`config.mk`:
```
export PLATFORM = ihp-sg13g2
export DESIGN_NAME = crc_frame_packer
export DESIGN_NICKNAME = d
export VERILOG_FILES = /design/src/rtl/crc_pkg.sv /design/src/rtl/crc16_step.sv /design/src/rtl/crc_frame_packer.sv
export SDC_FILE = /design/constraint.sdc
export NUM_CORES = 1
export LEC_CHECK = 0
export BUFFER_PORTS_ARGS = -buffer_cell sg13g2_buf_1
export CELL_PAD_IN_SITES_DETAIL_PLACEMENT = 0
export CELL_PAD_IN_SITES_GLOBAL_PLACEMENT = 2
export CORE_MARGIN = 20
export CORE_UTILIZATION = 40
export CTS_CLUSTER_SIZE = 8
export DETAILED_ROUTE_END_ITERATION = 8
export PLACE_DENSITY = 0.85
export SLEW_MARGIN = 10
export SYNTH_ARGS = -nofsm -noshare
export SYNTH_HDL_FRONTEND = slang
export SYNTH_HIERARCHICAL = 1
export SYNTH_SLANG_ARGS = --single-unit
```
`constraint.sdc`:
```
create_clock -name clk_in -period 2.7 [get_ports clk_in]
set_input_delay 0.54 -clock clk_in [delete_from_list [all_inputs] [get_ports clk_in]]
set_output_delay 0.54 -clock clk_in [all_outputs]
set_load 0.02 [all_outputs]
```
`src/rtl/crc_pkg.sv`:
```
// Shared definitions for the CRC frame packer: FSM state encoding and the
// CRC-16 polynomial and seed value.
package crc_pkg;

    // IDLE: no frame open, PAYLOAD: frame open, CRC: CRC word waiting for the output slot
    typedef enum logic [1:0] {
        ST_IDLE    = 2'd0,
        ST_PAYLOAD = 2'd1,
        ST_CRC     = 2'd2
    } state_t;

    localparam logic [15:0] CRC_POLY = 16'h1021;
    localparam logic [15:0] CRC_INIT = 16'h0000;

endpackage

```
`src/rtl/crc16_step.sv`:
```
// One 16-bit CRC step: sixteen MSB-first shift-left / conditional-XOR rounds
// with CRC_POLY. The caller XORs the running CRC with the data word first.
module crc16_step
    import crc_pkg::*;
(
    input  logic [15:0] data,
    output logic [15:0] result
);

    logic [15:0] acc;

    // Unrolled shift register division by the generator polynomial
    always_comb begin
        acc = data;
        for (int i = 0; i < 16; i++) begin
            if (acc[15]) begin
                acc = {acc[14:0], 1'b0} ^ CRC_POLY;
            end else begin
                acc = {acc[14:0], 1'b0};
            end
        end
        result = acc;
    end

endmodule

```
`src/rtl/crc_frame_packer.sv`:
```
// Streams payload words through a single output register and appends a
// CRC-16 word (marked with out_last) after each frame. A frame ends on
// in_last or when MAX_WORDS words have been taken, the latter reported on len_err.
//
// Handshake: a transfer happens on a rising edge where valid && ready are both
// high; the sender keeps data/last stable while valid is high and ready is low.
module crc_frame_packer
    import crc_pkg::*;
#(
    parameter int MAX_WORDS = 256
) (
    input  logic        clk_in,
    input  logic        rst_n,
    input  logic [15:0] in_data,
    input  logic        in_valid,
    input  logic        in_last,
    output logic        in_ready,
    output logic [15:0] out_data,
    output logic        out_valid,
    output logic        out_last,
    input  logic        out_ready,
    output logic        frame_done,
    output logic        len_err
);

    localparam logic [15:0] MAX_CNT = 16'(MAX_WORDS);

    state_t      state_q;
    state_t      state_d;
    logic [15:0] crc_q;
    logic [15:0] count_q;
    logic [15:0] count_inc;
    logic [15:0] crc_seed;
    logic [15:0] crc_nxt;
    logic        slot_free;
    logic        in_hs;
    logic        hit_max;
    logic        frame_end;
    logic        load_crc;

    // The output register can take a new word if empty or being drained now
    assign slot_free = !out_valid || out_ready;
    assign in_ready  = (state_q != ST_CRC) && slot_free;
    assign in_hs     = in_valid && in_ready;

    // A new frame always starts from the seed, whatever crc_q holds
    assign crc_seed  = (state_q == ST_IDLE) ? CRC_INIT : crc_q;
    assign count_inc = count_q + 16'd1;
    assign hit_max   = (count_inc == MAX_CNT);
    assign frame_end = in_last || hit_max;

    crc16_step u_step (
        .data   (crc_seed ^ in_data),
        .result (crc_nxt)
    );

    // State register
    always_ff @(posedge clk_in or negedge rst_n) begin
        if (!rst_n) begin
            state_q <= ST_IDLE;
        end else begin
            state_q <= state_d;
        end
    end

    // Next state and CRC-slot load decision
    always_comb begin
        state_d  = state_q;
        load_crc = 1'b0;
        case (state_q)
            ST_IDLE, ST_PAYLOAD: begin
                if (in_hs) begin
                    state_d = frame_end ? ST_CRC : ST_PAYLOAD;
                end
            end
            ST_CRC: begin
                if (slot_free) begin
                    load_crc = 1'b1;
                    state_d  = ST_IDLE;
                end
            end
            default: state_d = ST_IDLE;
        endcase
    end

    // Output register, running CRC, word count and status pulses
    always_ff @(posedge clk_in or negedge rst_n) begin
        if (!rst_n) begin
            crc_q      <= CRC_INIT;
            count_q    <= 16'd0;
            out_data   <= 16'h0000;
            out_valid  <= 1'b0;
            out_last   <= 1'b0;
            frame_done <= 1'b0;
            len_err    <= 1'b0;
        end else begin
            frame_done <= out_valid && out_ready && out_last;
            len_err    <= in_hs && hit_max && !in_last;
            if (in_hs) begin
                out_data  <= in_data;
                out_valid <= 1'b1;
                out_last  <= 1'b0;
                crc_q     <= crc_nxt;
                count_q   <= count_inc;
            end else if (load_crc) begin
                out_data  <= crc_q;
                out_valid <= 1'b1;
                out_last  <= 1'b1;
                crc_q     <= CRC_INIT;
                count_q   <= 16'd0;
            end else if (out_ready) begin
                out_valid <= 1'b0;
                out_last  <= 1'b0;
            end
        end
    end

endmodule

```
# ---- Word level (Yosys, flattened, before mapping)
# Index checks and enable logic that the tools add are counted.
dict set report word_totals {
  register_bits 54
  in_bits 21
  output_inout_bits 21
  wordCells 79
}
dict set report classes {
  add_sub_neg 1
  n_eq_ne 6
  n_mux 32
  bitwise_logic 17
  n_reduce_logical 15
}
# op count
set op_table {}
lappend op_table {{13-bit 2-to-1 mux} 16}
lappend op_table {{16-bit 2-to-1 mux} 6}
lappend op_table {{3-bit NOT} 16}
lappend op_table {{16-bit by 1-bit adder with 16-bit output (second input constant)} 1}
lappend op_table {{16-bit by 9-bit == test with 1-bit output (second input constant)} 1}
lappend op_table {{16-bit bitwise XOR} 1}
lappend op_table {{1-bit logical AND} 6}
lappend op_table {{1-bit 2-to-1 mux} 6}
lappend op_table {{2-bit 2-to-1 mux} 3}
lappend op_table {{2-bit != test (second input constant)} 3}
lappend op_table {{2-bit case mux with 2 select lines} 1}
lappend op_table {{3-bit nonzero test} 1}
lappend op_table {{2-bit by 1-bit == test with 1-bit output (second input constant)} 1}
lappend op_table {{2-bit == test (second input constant)} 1}
lappend op_table {{1-bit zero test} 2}
lappend op_table {{2-bit zero test} 1}
lappend op_table {{1-bit logical OR} 2}
lappend op_table {{2-bit AND reduction} 1}
lappend op_table {{2-bit nonzero test} 1}
lappend op_table {{2-bit OR reduction} 1}

# ---- Logic depth before layout (Yosys ltp)
# Gate-level depths: netlist (run 1).
dict set report logic_depth {
  word_depth 36
  mapped_depth 11
  mapped_depth_nobuf 9
}

# ---- Hierarchy
# Netlist (run 1), hierarchy kept.
# mod instances cells_per_inst area_each_um2 seq_area_each_um2
set by_module_without_submodules {}
lappend by_module_without_submodules {crc_frame_packer 1 302 4927.2 2645.4}
lappend by_module_without_submodules {crc16_step 1 36 522.5 0.0}

# ---- Worst setup path before layout (run 1)
# Ideal clock, no wire load.
dict set report synth_path {
  path_type {reg2reg}
  start {register state_q[1]}
  end {register crc_q[12]}
  setup_ns 0.130
  arrival_ns 1.530
  required_ns 2.570
  slack_ns 1.040
  stages_incl_launch_ff 12
  path_buffers 2
  period_less_slack_ns 1.660
  cell_sequence {dfrbpq_1 > or2_1 > buf_1 > buf_1 > nand2_1 > xnor2_1 > xnor2_1 > xnor2_1 > xnor2_1 > xnor2_1 > inv_1 > o21ai_1}
}
dict set report synth_via {
  elab_chain_cells 19
  elab_cells_between_ends 33
  cone_classes {2 x eq/ne; 19 x mux; 8 x bitwise; 4 x reduce/logical}
}
# item line
set synth_lines {}
lappend synth_lines {{start, declared} crc_frame_packer.sv:28} ;# state_t state_q;
lappend synth_lines {{start signal, assigned} crc_frame_packer.sv:62} ;# state_q <= state_d;
lappend synth_lines {{2-bit zero test *} crc_frame_packer.sv:47} ;# assign crc_seed = (state_q == ST_IDLE) ? CRC_INIT : crc_q;
lappend synth_lines {{16-bit 2-to-1 mux *} crc_frame_packer.sv:47}
lappend synth_lines {{16-bit bitwise XOR *} crc_frame_packer.sv:53} ;# .data (crc_seed ^ in_data),
lappend synth_lines {{13-bit 2-to-1 mux (4 in a row)} crc16_step.sv:16} ;# if (acc[15]) begin
lappend synth_lines {{13-bit 2-to-1 mux or 3-bit NOT (tied branches)} -}
lappend synth_lines {{3-bit NOT (no line) or 13-bit 2-to-1 mux (tied branches)} -}
lappend synth_lines {{13-bit 2-to-1 mux (3 in a row)} crc16_step.sv:16}
lappend synth_lines {{13-bit 2-to-1 mux *} crc16_step.sv:16}
lappend synth_lines {{13-bit 2-to-1 mux (2 in a row)} crc16_step.sv:16}
lappend synth_lines {{13-bit 2-to-1 mux or 3-bit NOT (tied branches)} -}
lappend synth_lines {{3-bit NOT (no line) or 13-bit 2-to-1 mux (tied branches)} -}
lappend synth_lines {{13-bit 2-to-1 mux *} crc16_step.sv:16}
lappend synth_lines {{net crc_nxt[12]} crc_frame_packer.sv:34} ;# logic [15:0] crc_nxt;
lappend synth_lines {{16-bit 2-to-1 mux *} crc_frame_packer.sv:99} ;# if (in_hs) begin
lappend synth_lines {{end signal, assigned} crc_frame_packer.sv:103} ;# crc_q <= crc_nxt;
lappend synth_lines {{end, declared} crc_frame_packer.sv:30} ;# logic [15:0] crc_q;
# The timed path passes the listed nets; every way through them passes the cells marked *.
# A chain may end at the register's enable or synchronous reset.

# ---- Final worst setup path (run 1)
# Same ends and word-level chain as after synthesis.

==> metrics, run 1 <==
WP depth=11; antenna cells=0; drt wl/cell=25.79 um; top cell type's share of synthesized area=48.54%; top cells by count, synth=dfrbpq_1, o21ai_1, xnor2_1; Synth Register Bits=54; aggregate global routing overflow=0; Worst Reg-to-Reg Cells=11; CTS tree=built; max-slew violation count=0; clk_skew=0.008133 ns; max-fanout violation count=0; fin crit share=72.55%; Post-CTS Hold Buffers=0; Rows=30; run status=finished, final reports clean; worst-path cell with the longest stage delay=xnor2_1; io pins=42; area leader, netlist=dfrbpq_1; CP Capture Type=register; Maximum Capacitance Violations=0; starting density of the core=41.38%; Mapped Avg Cell Area=16.13 um2; Mapped Nets=359; setup_tns=0 ns; crit-path cells=or2_1 > buf_1 > buf_1 > nand2_1 > xnor2_1 > xnor2_1 > xnor2_1 > xnor2_1 > xnor2_1 > inv_1 > o21ai_1; register share of total power=55.4%; CTS sink count=54; CTS buffer count=9; die width=156.7 um; chip height=156.7 um; crit path kind=register to register; CORE AREA=13,170 um2; die area=24,560 um2; root buffer cell=buf_4; setup bufs post-CTS=0; critical path arrival=2.07 ns; CP Max Fanout=8; share of post-route cells with drive strength above 1=3.226%; DRC errors left=0; worst vdd ir=10,280 uV; DR pass1 iterations=4; Max clock buf depth=2; GRT Resource Usage Total=6.102%; cell-internal power=0.001854 W; Detailed Route Iter0 Violations=107; WL final=10.39 mm; antenna viol nets, final=0; initial antenna violation count=0; pin count of the biggest net entering global routing=9; number of global-route vias before repair=2,700; IO buf count=41; R2R Path Start=state_q[1]$_DFFE_PN0P_; fin util=45.44%; clock network fraction of total power=11.7%; RSZ-0062 raised after global routing=no; buffer and inverter count on the worst path=3; PD cells=437.8 nW/um2; end of the critical path=crc_q[12]$_DFFE_PN0P_; Clk Latency, worst-skew pair=0.24 ns; reg-to-reg endpoint=crc_q[12]$_DFFE_PN0P_; Hold Path Class=register to register; via count=2,445; Worst Path Required=2.82 ns; post-layout min period=1.959 ns; dpl cells=392; fmax=0.5105 GHz; GP Congestion=0.4901; first-pass GRT wire length=16.86 mm; final net count=424; Layout fillers=824; Max-slew headroom=78.43%; most frequent cell after synthesis=dfrbpq_1; CTS resizes=0; post-detail-place hpwl=8.081 mm; switching pwr=0.0007659 W; leakage dissipation=468.2 nW; top_reg_cell synth=dfrbpq_1; Sequential Area=2645 um2; Post-Syn Area=5450 um2; post-DR vias/cell=6.067; Crit path largest cell delay=0.23 ns; Reg clk slew, reported paths=0.05 ns; Finished Layout Cells=403; synthesis warning total=4; Worst Tran Pin Value=0.5407 ns; delay-heaviest family, CP=XOR/XNOR gates; worst reg-to-reg setup slack=0.74 ns; critical path launch point=state_q[1]$_DFFE_PN0P_; switch share=29.23%; # Taps=0; Top cell by count, worst path=xnor2_1; Yosys cell types=28; Final Hold Fails=0; Comb power frac=33.0%; Layout area overhead=9.820%; multi-input logic area=2457 um2; final setup vio count=0; cells after synthesis=338; CP startpoint kind=register; top cells by area, synth=dfrbpq_1, xnor2_1, o21ai_1; H-tree levels=3; register area share after synthesis=48.54%
sequential cells by signal (all words and copies together) (netlist names):
name / flops
count_q: 16
crc_q: 16
out_data: 16
frame_done: 1
out_last: 1
out_valid: 1
state_q: 2
len_err: 1
layout by cell type, fill, tap and decap left out, types with 4 or more instances in the layout:
| master | netlist | routed |
|---|---|---|
| nand2_1 | 26 | 26 |
| a22oi_1 | 18 | 18 |
| inv_1 | 40 | 42 |
| nand3_1 | 21 | 21 |
| o21ai_1 | 48 | 48 |
| dfrbpq_1 | 54 | 54 |
| nor4_1 | 4 | 4 |
| a21oi_1 | 5 | 5 |
| nand2b_1 | 5 | 5 |
| nand4_1 | 5 | 5 |
| buf_4 | 1 | 10 |
| xnor2_1 | 45 | 45 |
| xor2_1 | 8 | 8 |
| a21o_1 | 8 | 8 |
| nor3_1 | 6 | 6 |
| buf_1 | 16 | 69 |
| nor2_1 | 5 | 5 |
worst min path at each step:
stage | cells after the start | endpoint | from | slack (ns)
after detailed placement | 1 | state_q[0]$_DFFE_PN0P_ | state_q[1]$_DFFE_PN0P_ | 0.29
after global routing | 1 | state_q[0]$_DFFE_PN0P_ | state_q[1]$_DFFE_PN0P_ | 0.31
after floorplan | 1 | state_q[0]$_DFFE_PN0P_ | state_q[1]$_DFFE_PN0P_ | 0.26
final | 1 | state_q[0]$_DFFE_PN0P_ | state_q[1]$_DFFE_PN0P_ | 0.30
after global placement | 1 | state_q[0]$_DFFE_PN0P_ | state_q[1]$_DFFE_PN0P_ | 0.28
after CTS | 1 | state_q[0]$_DFFE_PN0P_ | state_q[1]$_DFFE_PN0P_ | 0.30
through the flow:
stage	total power, W	hold slack (ns)	cell area (um2)	worst slack (ns)
after floorplan	0.002115	0.2570	5450	1.040
after global placement	0.002325	0.2773	5844	0.7953
after detailed placement	0.002337	0.2883	5844	0.7643
after CTS	0.002644	0.2977	5986	0.7415
after global routing	0.002803	0.3109	5986	0.5272
final	0.002620	0.2951	5986	0.7412
final cells by class:
type                       count  share of cell area [%]
inverter                      40                   3.637
multi-input combinational    227                   41.04
clock inverter                 2                  0.1819
sequential                    54                   44.20
timing repair buffer          71                   8.760
clock buffer                   9                   2.182
per-layer routing:
| metal | global-route usage, % | vias to the layer above | wire, um |
|---|---|---|---|
| Metal5 | 0 | - | 0 |
| Metal4 | 0 | 0 | 117 |
| Metal3 | 10.73 | 24 | 5280 |
| Metal2 | 14.02 | 1111 | 4994 |
| Metal1 | - | 1310 | - |
kinds of logic after synthesis:
group                  count (synthesis)  synth area share (%)
AO/OA/AOI/OAI                         79                 14.27
flip-flops                            54                 48.54
buffers and inverters                 57                 6.392
multiplexers                           2                0.6659
XOR/XNOR                              53                 14.12
AND/OR/NAND/NOR                       93                 16.01
power groups by stage:
| stage | Sequential (W) | Clock, W | Combinational [W] |
|---|---|---|---|
| after global placement | 0.00146 | 0 | 0.000863 |
| after floorplan | 0.00148 | 0 | 0.000634 |
| after CTS | 0.00145 | 0.000315 | 0.000877 |
| final | 0.00145 | 0.000306 | 0.000864 |
| after detailed placement | 0.00147 | 0 | 0.000870 |
| after global routing | 0.00147 | 0.000344 | 0.000990 |
(Power assumes the default switching activity.)
==> run 2, diff against run 1 <==
--- a/config.mk
+++ b/config.mk
@@ -9,10 +9,10 @@
 export CELL_PAD_IN_SITES_DETAIL_PLACEMENT = 0
 export CELL_PAD_IN_SITES_GLOBAL_PLACEMENT = 2
 export CORE_MARGIN = 20
-export CORE_UTILIZATION = 40
+export CORE_UTILIZATION = 35
 export CTS_CLUSTER_SIZE = 8
 export DETAILED_ROUTE_END_ITERATION = 8
-export PLACE_DENSITY = 0.85
+export PLACE_DENSITY = 0.79
 export SLEW_MARGIN = 10
 export SYNTH_ARGS = -nofsm -noshare
 export SYNTH_HDL_FRONTEND = slang
==> constraint.sdc (replaced) <==
create_clock -name clk_in -period 1.7 [get_ports clk_in]
set_input_delay 0.34 -clock clk_in [delete_from_list [all_inputs] [get_ports clk_in]]
set_output_delay 0.34 -clock clk_in [all_outputs]
set_load 0.02 [all_outputs]
==> run 2 against run 1 <==
Against the previous run: global-route usage shrank 0.65 points; worst setup slack lost 0.62 ns; core utilization shrank 4.5 points; critical path type unchanged; largest power group unchanged; highest routed layer unchanged; first-iteration DRC count shrank 32%; largest cell class unchanged.
==> metrics, run 2 (synthesized netlist as in run 1, its figures left out) <==
Rows=32; Cell Area, Placed=5968 um2; critical path arrival=1.68 ns; Worst Path Required=1.81 ns; worst-path cell with the longest stage delay=dfrbpq_1; Top Registers=count_q: 16 flops, crc_q: 16 flops, out_data: 16 flops; switch share=29.32%; Finished Layout Cells=425; delay-heaviest family, CP=XOR/XNOR gates; chip height=164.8 um; switching pwr=0.001243 W; final net count=446; IO buf count=41; Top cell by count, worst path=xnor2_1; worst vdd ir=12,470 uV; Hold Path Class=input pin to register; CP startpoint kind=register; crit path kind=register to register; register share of total power=54.5%; Crit path largest cell delay=0.21 ns; CTS buffer count=9; antenna cells=0; post-detail-place hpwl=8.351 mm; clk_skew=0.006436 ns; initial antenna violation count=0; CP Max Fanout=8; H-tree levels=3; Layout area overhead=12.95%; fmax=0.6350 GHz; CTS sink count=54; Metal3 WL=5.338 mm; commonest non-fill, non-tap cells in the layout=buf_1, dfrbpq_1, o21ai_1, xnor2_1, inv_1; Reg clk slew, reported paths=0.05 ns; pin count of the biggest net entering global routing=9; DRC errors left=0; Final Hold Fails=0; post-layout min period=1.575 ns; leakage dissipation=572.7 nW; antenna viol nets, final=0; CORE AREA=15,040 um2; die area=27,160 um2; PD cells=688.8 nW/um2; fin crit share=92.63%; Max-slew headroom=83.06%; post-DR vias/cell=5.861; Final Instance Area=6156 um2; io pins=42; Maximum Capacitance Violations=0; first-pass GRT wire length=16.83 mm; Post-CTS Hold Buffers=0; commonest non-fill, non-tap cell in the layout=buf_1; number of global-route vias before repair=2,692; GP Congestion=0.4794; final setup vio count=0; Worst Tran Pin Value=0.4248 ns; WL final=10.48 mm; dpl cells=408; crit-path cells=or2_2 > buf_1 > nand2_1 > xnor2_1 > xnor2_1 > xnor2_1 > xnor2_1 > xor2_1 > inv_1 > o21ai_1; drt wl/cell=24.65 um; DR pass1 iterations=4; root buffer cell=buf_4; clock network fraction of total power=11.3%; Max clock buf depth=2; die width=164.8 um; buffer and inverter count on the worst path=2; aggregate global routing overflow=0; Detailed Route Iter0 Violations=73; CP Capture Type=register; Clk Latency, worst-skew pair=0.23 ns; via count=2,491; CTS tree=built; Comb power frac=34.3%; routed wl Metal4=84 um; run status=finished, final reports clean; # Taps=0; share of post-route cells with drive strength above 1=4.471%; cell-internal power=0.002996 W; starting density of the core=36.25%; Metal2 Routed Length=5.054 mm; max-fanout violation count=0; GRT Resource Usage Total=5.454%; max-slew violation count=0; setup_tns=0 ns
[run 2: changes by cell type in the layout (fill, tap and decap cells not counted), sizes merged]
cell / delta
buf: +22
[run 2: per-layer routing]
layer   global-route usage, %  share of wire, %  vias up
Metal5                      0                 0        -
Metal3                  9.740                51       22
Metal1                      -                 -     1352
Metal2                  12.33                48     1117
Metal4                      0              0.80        0
[run 2: power groups by stage]
stage	Combinational [W]	Clock (W)	Sequential, W
after floorplan	0.00101	0	0.00235
after global placement	0.00142	0	0.00233
after detailed placement	0.00143	0	0.00233
after CTS	0.00144	0.000499	0.00231
after global routing	0.00163	0.000538	0.00234
final	0.00145	0.000477	0.00231
[run 2: final cells by class]
type	count	area, um2
Multi-Input combinational cell	227	2459
Timing Repair Buffer	93	693.1
Clock inverter	2	10.89
Inverter	40	217.7
Clock buffer	9	130.6
Fill cell	973	8881
Sequential cell	54	2645
[run 2: worst paths after layout]
path,start,end,slack (ns),cells after the start
worst max-delay path,state_q[1]$_DFFE_PN0P_,crc_q[5]$_DFFE_PN0P_,0.13,10
worst max register to register,state_q[1]$_DFFE_PN0P_,crc_q[5]$_DFFE_PN0P_,0.13,10
worst min-delay path,in_last,len_err$_DFF_PN0_,0.28,2
worst min register to register,state_q[1]$_DFFE_PN0P_,state_q[0]$_DFFE_PN0P_,0.30,1
max in group asynchronous,rst_n,count_q[3]$_DFFE_PN0P_,0.87,4
min in group asynchronous,rst_n,len_err$_DFF_PN0_,0.36,1
[run 2: timing repair]
action / CTS / global route
resized for setup: 0 / 2
setup buffers: 0 / 6
endpoints found under the setup margin: 0 / 9
[run 2: per-stage QoR]
stage          hold WS [ns]  total power, W  setup slack [ns]  utilization [%]
6_report             0.2769        0.004240            0.1253            40.94
5_1_grt              0.2714        0.004505         -0.007660            40.94
4_1_cts              0.2704        0.004250           0.04040            40.63
3_5_place_dp         0.2917        0.003765           0.05676            39.68
3_3_place_gp         0.2701        0.003747           0.09160            39.68
2_1_floorplan        0.2570        0.003359           0.04036                -
==> run 3, diff against run 2 <==
--- a/config.mk
+++ b/config.mk
@@ -12,6 +12,7 @@
 export CORE_UTILIZATION = 35
 export CTS_CLUSTER_SIZE = 8
 export DETAILED_ROUTE_END_ITERATION = 8
+export GPL_TIMING_DRIVEN = 0
 export PLACE_DENSITY = 0.79
 export SLEW_MARGIN = 10
 export SYNTH_ARGS = -nofsm -noshare
==> run 3 against run 2 <==
Against the previous run: core utilization increased by 0.30 points; worst setup slack got worse by 0.018 ns; wire length up 10%; largest cell class unchanged; largest power group unchanged.
==> metrics, run 3 (synthesized netlist as in run 1, its figures left out) <==
WL final=11.55 mm; aggregate global routing overflow=0; io pins=42; Metal3 global-route usage=10.55%; root buffer cell=buf_4; max-slew violation count=0; clk_skew=0.006132 ns; Metal4 usage in global routing=0%; Clk Latency, worst-skew pair=0.24 ns; number of global-route vias before repair=2,824; Top Registers=count_q: 16 flops, crc_q: 16 flops, out_data: 16 flops; Layout fillers=987; die area=27,160 um2; share of post-route cells with drive strength above 1=4.662%; via count=2,624; Final Instance Area=6202 um2; final net count=450; Max-slew headroom=81.34%; GP Congestion=0.4792; CTS sink count=54; Rows=32; setup_tns=0 ns; DRC errors left=0; crit path kind=register to register; final setup vio count=0; Post-CTS Hold Buffers=0; worst vdd ir=13,390 uV; PD cells=695.2 nW/um2; post-detail-place hpwl=8.925 mm; commonest non-fill, non-tap cells in the layout=buf_1, dfrbpq_1, o21ai_1, xnor2_1, inv_1; # Taps=0; run status=finished, final reports clean; initial antenna violation count=0; post-layout min period=1.593 ns; CORE AREA=15,040 um2; IO buf count=41; pin count of the biggest net entering global routing=9; CTS buffer count=9; commonest non-fill, non-tap cell in the layout=buf_1; fin crit share=93.69%; antenna cells=0; GR peak layer=Metal2; Worst Path Required=1.81 ns; CP Max Fanout=8; Final Hold Fails=0; GRT Resource Usage Total=5.980%; CP Capture Type=register; Cell Area, Placed=5915 um2; die width=164.8 um; Layout area overhead=13.78%; max-fanout violation count=0; post-DR vias/cell=6.117; chip height=164.8 um; antenna viol nets, final=0; first-pass GRT wire length=18.05 mm; CP startpoint kind=register; Final WS setup=0.1073 ns; Detailed Route Iter0 Violations=131; drt wl/cell=26.91 um; DP Worst Slack=-0.4084 ns; Worst Tran Pin Value=0.4679 ns; Max clock buf depth=2; leakage dissipation=566.2 nW; Maximum Capacitance Violations=0; Reg clk slew, reported paths=0.05 ns; routing usage on Metal2=13.68%; Hold Path Class=input pin to register; DR pass1 iterations=4; critical path arrival=1.71 ns; fmax=0.6279 GHz; starting density of the core=36.25%; CTS tree=built; H-tree levels=3
-- run 3: changes by cell type in the layout (fill, tap and decap cells not counted) --
cell | before | now
buf_2 | 6 | 4
dfrbpq_1 | 54 | 52
buf_1 | 86 | 91
buf_8 | 0 | 1
dfrbpq_2 | 0 | 2
-- run 3: worst paths after layout --
path / startpoint / slack [ns] / cells after the start / end
worst min-delay path: in_last / 0.25 / 2 / len_err$_DFF_PN0_
worst min register to register: state_q[1]$_DFFE_PN0P_ / 0.28 / 1 / state_q[0]$_DFFE_PN0P_
worst max register to register: state_q[1]$_DFFE_PN0P_ / 0.11 / 11 / crc_q[6]$_DFFE_PN0P_
max in group asynchronous: rst_n / 0.64 / 4 / out_data[8]$_DFFE_PN0P_
worst max-delay path: state_q[1]$_DFFE_PN0P_ / 0.11 / 11 / crc_q[6]$_DFFE_PN0P_
min in group asynchronous: rst_n / 0.48 / 2 / state_q[0]$_DFFE_PN0P_
-- run 3: final cells by class --
type / instances / area [um2] / share of cell area [%]
timing repair buffer: 81 / 609.6 / 9.830
clock buffer: 9 / 130.6 / 2.106
multi-input combinational: 227 / 2459 / 39.64
buffer: 16 / 125.2 / 2.019
inverter: 40 / 217.7 / 3.511
clock inverter: 2 / 10.89 / 0.1755
sequential: 54 / 2649 / 42.71
-- run 3: critical path: stages (launching register included) --
cell and delay [ns]:
dfrbpq_2 0.21, or2_2 0.14, buf_2 0.10, buf_8 0.09, nand2_1 0.05, xnor2_1 0.15
xnor2_1 0.16, xnor2_1 0.17, xnor2_1 0.15, xor2_1 0.13, inv_1 0.04, o21ai_1 0.08
-- run 3: metal layers --
metal / up-vias / routed length, um
Metal4: 0 / 203
Metal5: - / 0
Metal3: 41 / 5841
Metal2: 1216 / 5500
Metal1: 1367 / -
-- run 3: repair_timing --
action                                  in CTS  in global routing
setup buffers                               13                  4
pin swaps                                   12                 10
resized for setup                            2                  6
endpoints found under the setup margin      14                 11
-- run 3: stage by stage --
stage               total power [W]  hold slack (ns)  cells  util, %
global route               0.004582           0.2314    429    41.24
floorplan                  0.003359           0.2570    338        -
global placement           0.003697           0.2865    379    38.22
CTS                        0.004295           0.2438    425    40.90
finish                     0.004311           0.2541    429    41.24
detailed placement         0.003719           0.2895    402    39.33
-- run 3: power breakdown --
group          switching, W  total [W]  internal [W]
combinational      0.000841    0.00153      0.000688
sequential         0.000137    0.00230       0.00216
clock              0.000284   0.000484      0.000199
total               0.00126    0.00431       0.00305
